`config.mk`:
```
export PLATFORM = ihp-sg13g2
export DESIGN_NAME = icache
export DESIGN_NICKNAME = d
export VERILOG_FILES = /design/src/rtl/icache.sv
export SDC_FILE = /design/constraint.sdc
export NUM_CORES = 1
export LEC_CHECK = 0
export ABC_AREA = 0
export BUFFER_PORTS_ARGS = -buffer_cell sg13g2_buf_2
export CAP_MARGIN = 30
export CORE_MARGIN = 22
export CORE_UTILIZATION = 40
export DETAILED_ROUTE_END_ITERATION = 16
export PLACE_DENSITY_LB_ADDON = 0.05
export REMOVE_ABC_BUFFERS = 1
export SYNTH_ARGS = -nofsm -noshare
export SYNTH_HDL_FRONTEND = slang
export SYNTH_SLANG_ARGS = --single-unit
```
`constraint.sdc`:
```
create_clock -name CLK -period 2.4 [get_ports CLK]
set_clock_uncertainty 0.2 [all_clocks]
set_input_delay 0.12 -clock CLK [delete_from_list [all_inputs] [get_ports CLK]]
set_output_delay 0.12 -clock CLK [all_outputs]
set_load 0.02 [all_outputs]
```
`src/rtl/icache.sv`:
```
// rtl/icache.sv - direct-mapped one-word-frame instruction cache with hit/miss counters
module icache #(
   parameter int NSETS = 16,
   parameter int IDX_W = $clog2(NSETS)
) (
   input  logic        CLK,
   input  logic        nRST,
   input  logic        imemREN,
   input  logic [31:0] imemaddr,
   output logic        ihit,
   output logic [31:0] imemload,
   output logic        iREN,
   output logic [31:0] iaddr,
   input  logic        iwait,
   input  logic [31:0] iload,
   input  logic        flush,
   output logic [31:0] hit_count,
   output logic [31:0] miss_count
);

   localparam int TAG_W = 30 - IDX_W;

   typedef enum logic {IDLE, FILL} state_t;

   state_t                  state_q, state_d;
   logic [29:0]             miss_addr_q, miss_addr_d;
   logic [31:0]             hit_count_q, miss_count_q;
   logic [NSETS-1:0]        valid_q;
   logic [TAG_W-1:0]        tag_q  [NSETS];
   logic [31:0]             data_q [NSETS];

   logic [IDX_W-1:0]        req_idx, fill_idx;
   logic [TAG_W-1:0]        req_tag, fill_tag;
   logic                    hit, miss, fill_we;
   logic                    unused_bits;

   assign req_idx     = imemaddr[IDX_W+1:2];
   assign req_tag     = imemaddr[31:IDX_W+2];
   assign fill_idx    = miss_addr_q[IDX_W-1:0];
   assign fill_tag    = miss_addr_q[29:IDX_W];
   assign unused_bits = ^imemaddr[1:0];
   assign hit_count   = hit_count_q;
   assign miss_count  = miss_count_q;

   // Lookup, miss detection and fill sequencing; flush overrides everything else
   always_comb begin
      state_d     = state_q;
      miss_addr_d = miss_addr_q;
      hit         = 1'b0;
      miss        = 1'b0;
      fill_we     = 1'b0;
      ihit        = 1'b0;
      imemload    = 32'h0;
      iREN        = 1'b0;
      iaddr       = 32'h0;
      case (state_q)
         IDLE: begin
            if (imemREN && !flush) begin
               if (valid_q[req_idx] && (tag_q[req_idx] == req_tag)) begin
                  hit      = 1'b1;
                  ihit     = 1'b1;
                  imemload = data_q[req_idx];
               end else begin
                  miss        = 1'b1;
                  miss_addr_d = imemaddr[31:2];
                  state_d     = FILL;
               end
            end
         end
         FILL: begin
            iREN  = 1'b1;
            iaddr = {miss_addr_q, 2'b00};
            if (!imemREN) begin
               state_d = IDLE;
            end else if (!iwait) begin
               fill_we = 1'b1;
               state_d = IDLE;
            end
         end
         default: state_d = IDLE;
      endcase
      if (flush) begin
         state_d = IDLE;
         fill_we = 1'b0;
      end
   end

   // State, miss address and performance counters
   always_ff @(posedge CLK, negedge nRST) begin
      if (!nRST) begin
         state_q      <= IDLE;
         miss_addr_q  <= 30'h0;
         hit_count_q  <= 32'h0;
         miss_count_q <= 32'h0;
      end else begin
         state_q     <= state_d;
         miss_addr_q <= miss_addr_d;
         if (hit)  hit_count_q  <= hit_count_q + 32'd1;
         if (miss) miss_count_q <= miss_count_q + 32'd1;
      end
   end

   // Valid bits: cleared by reset or flush, set by a completed fill
   always_ff @(posedge CLK, negedge nRST) begin
      if (!nRST) begin
         valid_q <= '0;
      end else if (flush) begin
         valid_q <= '0;
      end else if (fill_we) begin
         valid_q[fill_idx] <= 1'b1;
      end
   end

   // Tag and data storage, written only on fill completion
   always_ff @(posedge CLK) begin
      if (fill_we) begin
         tag_q[fill_idx]  <= fill_tag;
         data_q[fill_idx] <= iload;
      end
   end

endmodule
```
* Word level (Yosys, flattened, before mapping)
Memories as Yosys holds them, arrays and structs flattened.
Index checks and enable logic that the tools add are counted.
** Storage, ports and cells
- RAM bits :: 928
- Memories kept :: 2
- Word-level logic and storage cells :: 49
- Input bits :: 69
- Bits in registers :: 111
** Memories
- data_q :: words 16, bits a word 32, rd ports 1, clocked after memory_dff 0, wr ports 1, RTL line 30 : logic [31:0] data_q [NSETS];
- tag_q :: words 16, bits a word 26, rd ports 1, clocked after memory_dff 0, wr ports 1, RTL line 29 : logic [TAG_W-1:0] tag_q [NSETS];
** Operators by class
- Reductions and logical operators :: 6
- Mux-type cells :: 27
- Bitwise logic cells :: 3
- Eq/ne operators :: 1
- Add/subtract/negate cells :: 2
- Magnitude comparators :: 3
** Operator list (count)
- 32-bit 2-to-1 mux :: 4
- 32-bit by 1-bit adder with 32-bit output (second input constant) :: 2
- 16-bit 2-to-1 mux :: 2
- 26-bit == test :: 1
- 1-bit 2-to-1 mux :: 18
- 16-bit bitwise OR :: 1
- 4-bit by 5-bit < comparator with 1-bit output (second input constant) :: 2
- 1-bit binary-select mux with 4-bit select :: 1
- 1-bit demux with 4-bit select :: 1
- 4-bit by 1-bit greater-or-equal comparator with 1-bit output (second input constant) :: 1
- 1-bit logical AND :: 3
- 3-bit AND reduction :: 1
- 1-bit NOT :: 2
- 1-bit case mux with 2 select lines :: 1
- 2-bit nonzero test :: 1
- 1-bit logical NOT :: 1

* Logic depth before layout (Yosys ltp)
Gate-level depths: netlist (run 1).
- Word-level depth :: 7
- Depth in mapped cells :: 15

* Worst setup path before layout (run 1)
Ideal clock, no wire load.
- Path kind :: input -> register
- From :: in imemaddr[5]
- To :: reg miss_addr_q[2]
- Buffers on the path :: 6
- Cell stages on the path :: 14
- Arrival time :: 1.834 ns
- Setup slack :: 0.244 ns
- Cell sequence :: buf_8 > buf_16 > mux2_1 > mux4_1 > mux2_1 > nand4_1 > nor4_2 > nand4_1 > buf_4 > o21ai_1 > buf_8 > buf_16 > buf_16 > mux2_1
** On the way
- Longest elaborated chain between the ends :: 5
- Elaborated cells between the ends (all ways) :: 7
- Those cells by class :: eq/ne: 1; mux: 2; bitwise: 1; reduce/logical: 2; memory: 1
** Ends and longest elaborated chain
- start: declaration :: RTL line 9 : input logic [31:0] imemaddr,
- memory 16 x 26 bit or 1-bit binary-select mux with 4-bit select (tied branches)
- 26-bit == test or 1-bit 2-to-1 mux (tied branches) :: RTL line 59 : if (valid_q[req_idx] && (tag_q[req_idx] == req_tag)) begin
- 1-bit logical AND * :: RTL line 59
- 1-bit NOT (no source line) *
- 3-bit AND reduction (no source line) *
- end signal: assignment :: RTL line 97 : miss_addr_q <= miss_addr_d;
- end: declaration :: RTL line 26 : logic [29:0] miss_addr_q, miss_addr_d;
Mark *: on every way between the ends. The rest lies on a longest branch, timed or not. The select of a mux whose other input is x is not followed.
A chain may end at the register's enable or synchronous reset.

* Worst setup path in the final report (run 1)
- From :: in imemaddr[4]
- To :: out imemload[22]
** On the way
- Longest elaborated chain between the ends :: 6
- Elaborated cells between the ends (all ways) :: 9
- Those cells by class :: eq/ne: 1; mux: 5; reduce/logical: 1; memory: 2
** Ends and longest elaborated chain
- memory 16 x 26 bit or 1-bit binary-select mux with 4-bit select (tied branches)
- 26-bit == test or 1-bit 2-to-1 mux (tied branches) :: RTL line 59
- 1-bit logical AND :: RTL line 59
- 32-bit 2-to-1 mux * :: RTL line 59
- 32-bit 2-to-1 mux * :: RTL line 58 : if (imemREN && !flush) begin
- 32-bit 2-to-1 mux * :: RTL line 56 : case (state_q)
- end: declaration :: RTL line 11 : output logic [31:0] imemload,
Marked as above.

==> impl_metrics.tcl, run 1 <==
set metrics [dict create \
    drt_first_pass_iters 4 \
    clockBufferDepth 4 \
    wl_um 179100 \
    power_density_nw_per_um2 415.3 \
    ys_ff_latch 1039 \
    leakagePower_nw 7572 \
    cp.buffers_inverters 11 \
    grt_pass1_vias 31283 \
    cp_top_family "buffers and inverters" \
    yosysWarnings 1 \
    hold_path_class "reg2reg" \
    status "finished, violations left" \
    tightest_slew_ns 0.4664 \
    final_nets 4818 \
    worst_slack_ns -0.4357 \
    hold_viol_final 0 \
    worstPathMaxFanout 8 \
    grt_max_degree 17 \
    synth_most_common_cell "dfrbpq_1" \
    period_share_pct 118.2 \
    fin_crit_ns 2.836 \
    finalPower_mw 45.37 \
    maxSlewViolCount 0 \
    slowest_delay_ns 0.23 \
    placement_rows 123 \
    num_vias 27517 \
    grt.total_usage_pct 8.761 \
    die_area_um2 262000 \
    synth_area_leader_cell "dfrbpq_1" \
    clock.fmax_mhz 352.6 \
    vdd_drop_max_uv 7146 \
    dr.first_iter.drc_count 873 \
    vias_per_cell 5.793 \
    ys_seq_area_share_pct 58.13 \
    cts_htree_levels 5 \
    drive_gt1_share_pct 13.94 \
    syn2layout_area_growth_pct 24.76 \
    path_clk_slew_ns 0.02 \
    diodes 0 \
    syn_inst 3110 \
    cp_cell_sequence "buf_2, buf_1, buf_2, buf_2, buf_1, mux2_1, a21oi_1, nand3_1, o21ai_1, and3_1, nand3_1, buf_4, buf_16, buf_2, buf_16, buf_16, nor2b_1, buf_2" \
    synth_top_area_share_pct 58.13 \
    tns_ns -27.71 \
    place_congestion 0.5112 \
    initial_core_util_pct 40.28 \
    cp_slowest_cell "buf_1" \
    clk_latency_ns 0.41 \
    slew_headroom_pct 81.40 \
    crit_path_end_kind "output pin" \
    grt_setup_unrepaired "true" \
    crit_path_start_kind "primary input" \
    die_height_um 511.9 \
    dp.cells 4449 \
    drv_fanout 1 \
    cp.arrival_ns 2.52 \
    cts-root-buf "buf_16" \
    cpMostUsedCell "buf_2" \
    die_w_um 511.9 \
    drtAntennaViolNets 0 \
    yosysUniqueCellTypes 36 \
    grt-ovfl-total 0 \
    place_hpwl_um 132000 \
    critPathRequiredTime_ns 2.08 \
    grt_pass1_wl_um 260500 \
    synth_common_cells "1039 x dfrbpq_1, 1019 x mux2_1, 267 x mux4_1" \
    io_buffer_count 194 \
    worstSetupPathType "in2out" \
    synth.area.top_cells "dfrbpq_1 58%, mux2_1 21%, mux4_1 12%" \
    drv_cap 0 \
    setup_viol 125 \
    synth-main-ff-cell "dfrbpq_1" \
    cts_inserted_buffers 179 \
    cts_tree "built" \
    syn_area_um2 87560 \
    clock_sinks 1039 \
    failed_checks "fanout limit, setup timing" \
    route.detailed.drc 0 \
    antenna_found_initial 0 \
    tap_cells 0 \
    wl_per_cell_um 37.70 \
    post_synth.cell_area_avg_um2 28.15 \
    core_area_um2 217400 \
    pin_count 199 \
    fin_cells 4750 \
]
[metrics by stage]
step | utilization, % | area [µm²] | hold WS, ns | setup WS [ns]
after CTS | 50.10 | 108900 | 0.0003576 | -0.5767
after floorplan | - | 90770 | -0.02728 | -1.971
after global routing | 50.25 | 109200 | 0.009354 | -0.6900
after global placement | 45.09 | 98020 | 0.06758 | -0.8175
final | 50.25 | 109200 | 0.06874 | -0.4357
after detailed placement | 45.09 | 98020 | 0.06676 | -0.8466
[cell families (layout without fill, tap and decap cells)]
group,after synthesis,count (layout),synth area share [%]
multiplexers,1286,1286,32.74
flip-flops,1039,1039,58.13
buffers and inverters,390,1102,4.254
AND/OR/NAND/NOR,266,266,2.899
XOR/XNOR,101,101,1.674
AO/OA/AOI/OAI,26,26,0.2859
other,2,930,0.01658
[flip-flops by register name, indices dropped and copies added, names as in the netlist]
name	cells
data_q	512
hit_count	32
miss_addr_q	30
miss_count	32
state_q	1
tag_q	416
valid_q	16
[cells in the final DEF, fill, tap and decap left out, types with 37 or more instances in the layout]
cell type and n:
dfrbpq_1 1034, mux2_1 1019, tiehi 928, buf_1 390, buf_2 285, mux4_1 267
buf_16 205, dlygate4sd3_1 94, xnor2_1 64, buf_8 54, nor2_1 41, buf_4 38
xor2_1 37
[where the power goes]
| group | internal (mW) | switching, mW |
|---|---|---|
| Sequential | 25.3 | 0.538 |
| Clock | 11.0 | 5.47 |
| Combinational | 1.80 | 1.27 |
| Total | 38.1 | 7.29 |
[layer usage]
| layer | global-route usage [%] | wire, µm |
|---|---|---|
| Metal2 | 19.81 | 90880 |
| Metal3 | 15.56 | 86660 |
| Metal4 | 0.01417 | 1531 |
| Metal5 | 0 | 0 |
[final timing paths]
kind,from,endpoint,slack [ns],depth (start not counted)
max in group asynchronous,nRST,valid_q[14],1.23,4
hold reg to reg,miss_count[31],miss_count[31],0.07,1
setup / recovery,imemaddr[4],imemload[22],-0.44,18
hold / removal,miss_count[31],miss_count[31],0.07,1
setup reg to reg,tag_q[14][13],hit_count[1],-0.23,17
min in group asynchronous,nRST,miss_count[9],0.15,2
[final cells by class]
class | count | area (µm²)
fillers | 11431 | 108100
flip-flops and latches | 1039 | 50910
multi-input cells | 1679 | 33290
repair buffers | 885 | 9865
clock buffers | 181 | 8210
tie cells | 930 | 6750
inverters | 35 | 205.0
clock inverters | 1 | 5.443
[timing repair]
action	4_1_cts	5_1_grt
endpoints found under the setup margin	124	128
endpoints found under the hold margin	551	0
pin swaps	66	16
gates resized for setup	110	29
hold buffers	94	0
setup buffers	32	11
gates cloned	0	0
No activity file was read; power rests on OpenSTA's default activity.
==> run 2, diff against run 1 <==
--- a/config.mk
+++ b/config.mk
@@ -13,6 +13,7 @@
 export DETAILED_ROUTE_END_ITERATION = 16
 export PLACE_DENSITY_LB_ADDON = 0.05
 export REMOVE_ABC_BUFFERS = 1
+export SETUP_SLACK_MARGIN = 0.2
 export SYNTH_ARGS = -nofsm -noshare
 export SYNTH_HDL_FRONTEND = slang
 export SYNTH_SLANG_ARGS = --single-unit
==> impl_metrics.tcl, run 2 (same netlist as run 1, synthesis figures left out) <==
set metrics [dict create \
    status "finished, violations left" \
    failed_checks "fanout limit, setup timing" \
    clk_latency_ns 0.41 \
    die_w_um 511.9 \
    core_area_um2 217400 \
    cts_tree "built" \
    drv_cap 0 \
    pin_count 199 \
    grt_pass1_vias 31255 \
    drv_fanout 1 \
    tap_cells 0 \
    grt_max_degree 17 \
    setup_viol 127 \
    final_nets 4828 \
    worstPathMaxFanout 8 \
    maxSlewViolCount 0 \
    worstSetupPathType "in2out" \
    clockBufferDepth 4 \
    io_buffer_count 194 \
    grt-ovfl-total 0 \
    diodes 0 \
    cts-root-buf "buf_16" \
    dr.first_iter.drc_count 908 \
    drive_gt1_share_pct 14.16 \
    syn2layout_area_growth_pct 24.90 \
    leakagePower_nw 7565 \
    cts_inserted_buffers 179 \
    tightest_slew_ns 0.4747 \
    clock_sinks 1039 \
    hold_viol_final 0 \
    hold_path_class "reg2reg" \
    grt.total_usage_pct 8.764 \
    top_regs "data_q x512, tag_q x416" \
    timing.hold.ws_ns 0.06807 \
    period_share_pct 119.0 \
    drt-metal2-wl_um 91540 \
    drt_first_pass_iters 4 \
    placement_rows 123 \
    largest_register_ff_count 512 \
    cp.arrival_ns 2.54 \
    final_common_cell "dfrbpq_1" \
    antenna_found_initial 0 \
    worst_slack_ns -0.4565 \
    crit_path_end_kind "output pin" \
    wl_per_cell_um 37.67 \
    die_area_um2 262000 \
    slew_headroom_pct 81.07 \
    r2r_slack_ns -0.21 \
    pre_cts_ws_ns -0.8466 \
    crit_path_start_kind "primary input" \
    cts_htree_levels 5 \
    fin_crit_ns 2.857 \
    grt_setup_unrepaired "true" \
    wl_um 179300 \
    path_clk_slew_ns 0.02 \
    critPathRequiredTime_ns 2.08 \
    die_height_um 511.9 \
    initial_core_util_pct 40.28 \
    drtAntennaViolNets 0 \
    route.detailed.drc 0 \
    grt_pass1_wl_um 260500 \
    power_density_nw_per_um2 414.7 \
    vdd_drop_max_uv 7135 \
    tns_ns -28.07 \
    wl_metal4_um 1105 \
    regMostFlops "data_q" \
    num_vias 27582 \
    place_hpwl_um 132000 \
    clock.fmax_mhz 350.1 \
    metal3_wirelength_um 86630 \
    place_congestion 0.5112 \
    fin_util_pct 50.31 \
    vias_per_cell 5.795 \
    most-common-layout-cells "1034 x dfrbpq_1, 1019 x mux2_1, 928 x tiehi, 394 x buf_1, 289 x buf_2" \
]
-- run 2: changes by cell type in the layout (fill, tap and decap cells not counted) --
cell,change
buf_1,+4
buf_2,+4
buf_4,+2
buf_8,+1
dlygate4sd3_1,-1
nor2_1,-1
nor2_2,+1
nor2b_1,-4
nor2b_2,+4
-- run 2: worst paths after layout --
path,start,endpoint,cells past startpoint
max in group asynchronous,nRST,valid_q[7],4
worst min-delay path,miss_count[31],miss_count[31],1
worst min register to register,miss_count[31],miss_count[31],1
worst max register to register,tag_q[14][13],hit_count[1],17
worst max-delay path,imemaddr[4],imemload[29],19
min in group asynchronous,nRST,miss_count[9],2
-- run 2: layer usage --
metal	part of all wire [%]	GRT usage [%]	vias up
Metal4	0.62	0	4
Metal2	51	19.84	12659
Metal1	-	-	14798
Metal5	0.0067	0	-
Metal3	48	15.56	121
-- run 2: power by group --
part,internal (mW),switching (mW),total [mW]
sequential,25.3,0.540,25.8
clock,11.0,5.46,16.4
combinational,1.80,1.27,3.08
total,38.1,7.27,45.4
-- run 2: final cells by class --
type                    count  area, µm²
clock buffers             181       8210
clock inverters             1      5.443
fillers                 11425     108000
inverters                  35      205.0
multi-input cells        1679      33310
flip-flops and latches   1039      50910
tie cells                 930       6750
repair buffers            895       9967
-- run 2: what timing repair did --
| item | 4_1_cts | 5_1_grt |
|---|---|---|
| hold endpoints to repair | 551 | 0 |
| endpoints found under the setup margin | 128 | 184 |
| setup buffers | 21 | 15 |
| hold buffers | 93 | 0 |
| gates cloned | 0 | 0 |
| pin swaps | 71 | 25 |
| resized for setup | 107 | 43 |
-- run 2: critical path, stage by stage --
cell,delay (ns)
buf_2,0.17
buf_1,0.12
buf_2,0.16
buf_2,0.21
buf_1,0.23
mux2_1,0.22
a21oi_1,0.10
nand3_1,0.11
o21ai_1,0.13
and3_1,0.20
nand3_1,0.11
buf_1,0.10
buf_1,0.06
buf_1,0.06
buf_2,0.08
buf_8,0.08
buf_16,0.08
nor2b_1,0.06
buf_2,0.11
-- run 2: through the flow --
| step | total power [mW] | std cells | area [µm²] |
|---|---|---|---|
| CTS | 45.58 | 4745 | 108800 |
| global route | 46.62 | 4760 | 109400 |
| detailed placement | 28.96 | 4449 | 98020 |
| floorplan | 27.72 | 3683 | 90770 |
| finish | 45.36 | 4760 | 109400 |
| global placement | 28.95 | 4449 | 98020 |
==> run 3, diff against run 2 <==
--- a/config.mk
+++ b/config.mk
@@ -13,7 +13,7 @@
 export DETAILED_ROUTE_END_ITERATION = 16
 export PLACE_DENSITY_LB_ADDON = 0.05
 export REMOVE_ABC_BUFFERS = 1
-export SETUP_SLACK_MARGIN = 0.2
+export SETUP_SLACK_MARGIN = 0.02
 export SYNTH_ARGS = -nofsm -noshare
 export SYNTH_HDL_FRONTEND = slang
 export SYNTH_SLANG_ARGS = --single-unit
==> impl_metrics.tcl, run 3 (same netlist as run 1, synthesis figures left out) <==
set metrics [dict create \
    status "finished, violations left" \
    failed_checks "fanout limit, setup timing" \
    grt-ovfl-total 0 \
    wl_metal4_um 1053 \
    vias_per_cell 5.802 \
    diodes 0 \
    antenna_found_initial 0 \
    slew_headroom_pct 80.97 \
    path_clk_slew_ns 0.02 \
    tightest_slew_ns 0.4772 \
    top_regs "data_q x512, tag_q x416" \
    grt.total_usage_pct 8.765 \
    grt_setup_unrepaired "true" \
    clk_latency_ns 0.41 \
    grt_pass1_vias 31274 \
    drt-metal2-wl_um 91540 \
    cts-root-buf "buf_16" \
    p_int_mw 38.07 \
    sw_frac_of_total_pct 16.04 \
    cp.arrival_ns 2.52 \
    route.detailed.drc 0 \
    critPathRequiredTime_ns 2.08 \
    maxSlewViolCount 0 \
    initial_core_util_pct 40.28 \
    p_clk_share_pct 36.3 \
    fin_util_pct 50.27 \
    most-common-layout-cells "1034 x dfrbpq_1, 1019 x mux2_1, 928 x tiehi, 389 x buf_1, 287 x buf_2" \
    placement_rows 123 \
    crit_path_start_kind "primary input" \
    die_area_um2 262000 \
    dr.first_iter.drc_count 866 \
    cpMostUsedCell "buf_2" \
    cp_cell_sequence "buf_2, buf_1, buf_2, buf_2, buf_1, mux2_1, a21oi_1, nand3_1, o21ai_1, and3_1, nand3_1, buf_4, buf_16, buf_2, buf_16, buf_16, nor2b_1, buf_2" \
    final_nets 4819 \
    drv_fanout 1 \
    drtAntennaViolNets 0 \
    grt_pass1_wl_um 260600 \
    largest_register_ff_count 512 \
    hold_viol_final 0 \
    final_common_cell "dfrbpq_1" \
    leakagePower_nw 7570 \
    worstPathMaxFanout 8 \
    clock_sinks 1039 \
    grt_max_degree 17 \
    wl_um 179300 \
    worstSetupPathType "in2out" \
    cts_inserted_buffers 179 \
    setup_viol 127 \
    place_congestion 0.5112 \
    vdd_drop_max_uv 7150 \
    core_area_um2 217400 \
    dp.cells 4449 \
    clockBufferDepth 4 \
    drv_cap 0 \
    die_height_um 511.9 \
    fin_crit_ns 2.843 \
    fin_cells 4751 \
    clock.fmax_mhz 351.7 \
    regMostFlops "data_q" \
    seqPwrFrac_pct 57.0 \
    io_buffer_count 194 \
    pwr-share-comb_pct 6.8 \
    drt_first_pass_iters 4 \
    place_hpwl_um 132000 \
    p_switching_mw 7.274 \
    tap_cells 0 \
    power_density_nw_per_um2 415.1 \
    crit_path_end_kind "output pin" \
    drive_gt1_share_pct 13.98 \
    pin_count 199 \
    period_share_pct 118.5 \
    worst_slack_ns -0.4432 \
    hold_path_class "reg2reg" \
    cts_htree_levels 5 \
    syn2layout_area_growth_pct 24.80 \
    die_w_um 511.9 \
    metal3_wirelength_um 86660 \
    slowest_delay_ns 0.23 \
    num_vias 27565 \
    cts_tree "built" \
    wl_per_cell_um 37.73 \
    pre_cts_ws_ns -0.8466 \
    cp_slowest_cell "buf_1" \
]
run 3: cell types whose count changed in the layout (fill, tap and decap cells not counted), sizes merged:
cell         delta
buf            -10
dlygate4sd3     +1
run 3: power by group through the flow:
stage               Clock (mW)  Combinational [mW]  Sequential (mW)
global placement             0                2.92             26.0
detailed placement           0                2.93             26.0
CTS                       16.6                3.08             25.8
global route              17.3                3.35             25.9
floorplan                    0                1.78             25.9
finish                    16.4                3.08             25.8
run 3: layout make-up:
| cell class | instances | area (µm²) |
|---|---|---|
| fill | 11431 | 108100 |
| sequential | 1039 | 50910 |
| multi-input combinational | 1679 | 33290 |
| timing repair buffer | 886 | 9898 |
| clock buffer | 181 | 8210 |
| tie | 930 | 6750 |
| inverter | 35 | 205.0 |
| clock inverter | 1 | 5.443 |
run 3: worst paths after layout:
kind                                start  cells past startpoint             end  slack (ns)
setup / recovery              imemaddr[4]                     18    imemload[27]       -0.44
hold / removal             miss_count[31]                      1  miss_count[31]        0.07
setup reg to reg            tag_q[14][13]                     17    hit_count[1]       -0.22
hold reg to reg            miss_count[31]                      1  miss_count[31]        0.07
max in group asynchronous            nRST                      4     valid_q[14]        1.24
min in group asynchronous            nRST                      2   miss_count[9]        0.14
run 3: stage by stage:
| step | TNS [ns] | total power [mW] | cell area (µm²) | hold slack, ns |
|---|---|---|---|---|
| 2_1_floorplan | -1051.78 | 27.72 | 90770 | -0.02728 |
| 3_3_place_gp | -78.99 | 28.95 | 98020 | 0.06758 |
| 3_5_place_dp | -80.90 | 28.96 | 98020 | 0.06676 |
| 4_1_cts | -29.63 | 45.58 | 108900 | 0.0003576 |
| 5_1_grt | -54.34 | 46.62 | 109300 | 0.01520 |
| 6_report | -27.26 | 45.35 | 109300 | 0.06874 |
run 3: worst max-delay path, delay by kind of cell:
family	cells	cell delay [ns]
AOI/OAI and AO/OA	2	0.22
buffers and inverters	11	1.45
and+or+nand+nor	4	0.49
muxes	1	0.22
run 3: what timing repair did:
action | CTS | global route
resized for setup | 110 | 30
pin swaps | 69 | 15
hold buffers | 94 | 0
setup buffers | 33 | 9
hold endpoints to repair | 551 | 0
setup endpoints to repair | 124 | 128
run 3: routing by layer:
| layer | track usage [%] | part of all wire, % | vias up |
|---|---|---|---|
| Metal3 | 15.56 | 48 | 116 |
| Metal5 | 0 | 0 | - |
| Metal4 | 0 | 0.59 | 0 |
| Metal1 | - | - | 14779 |
| Metal2 | 19.84 | 51 | 12670 |
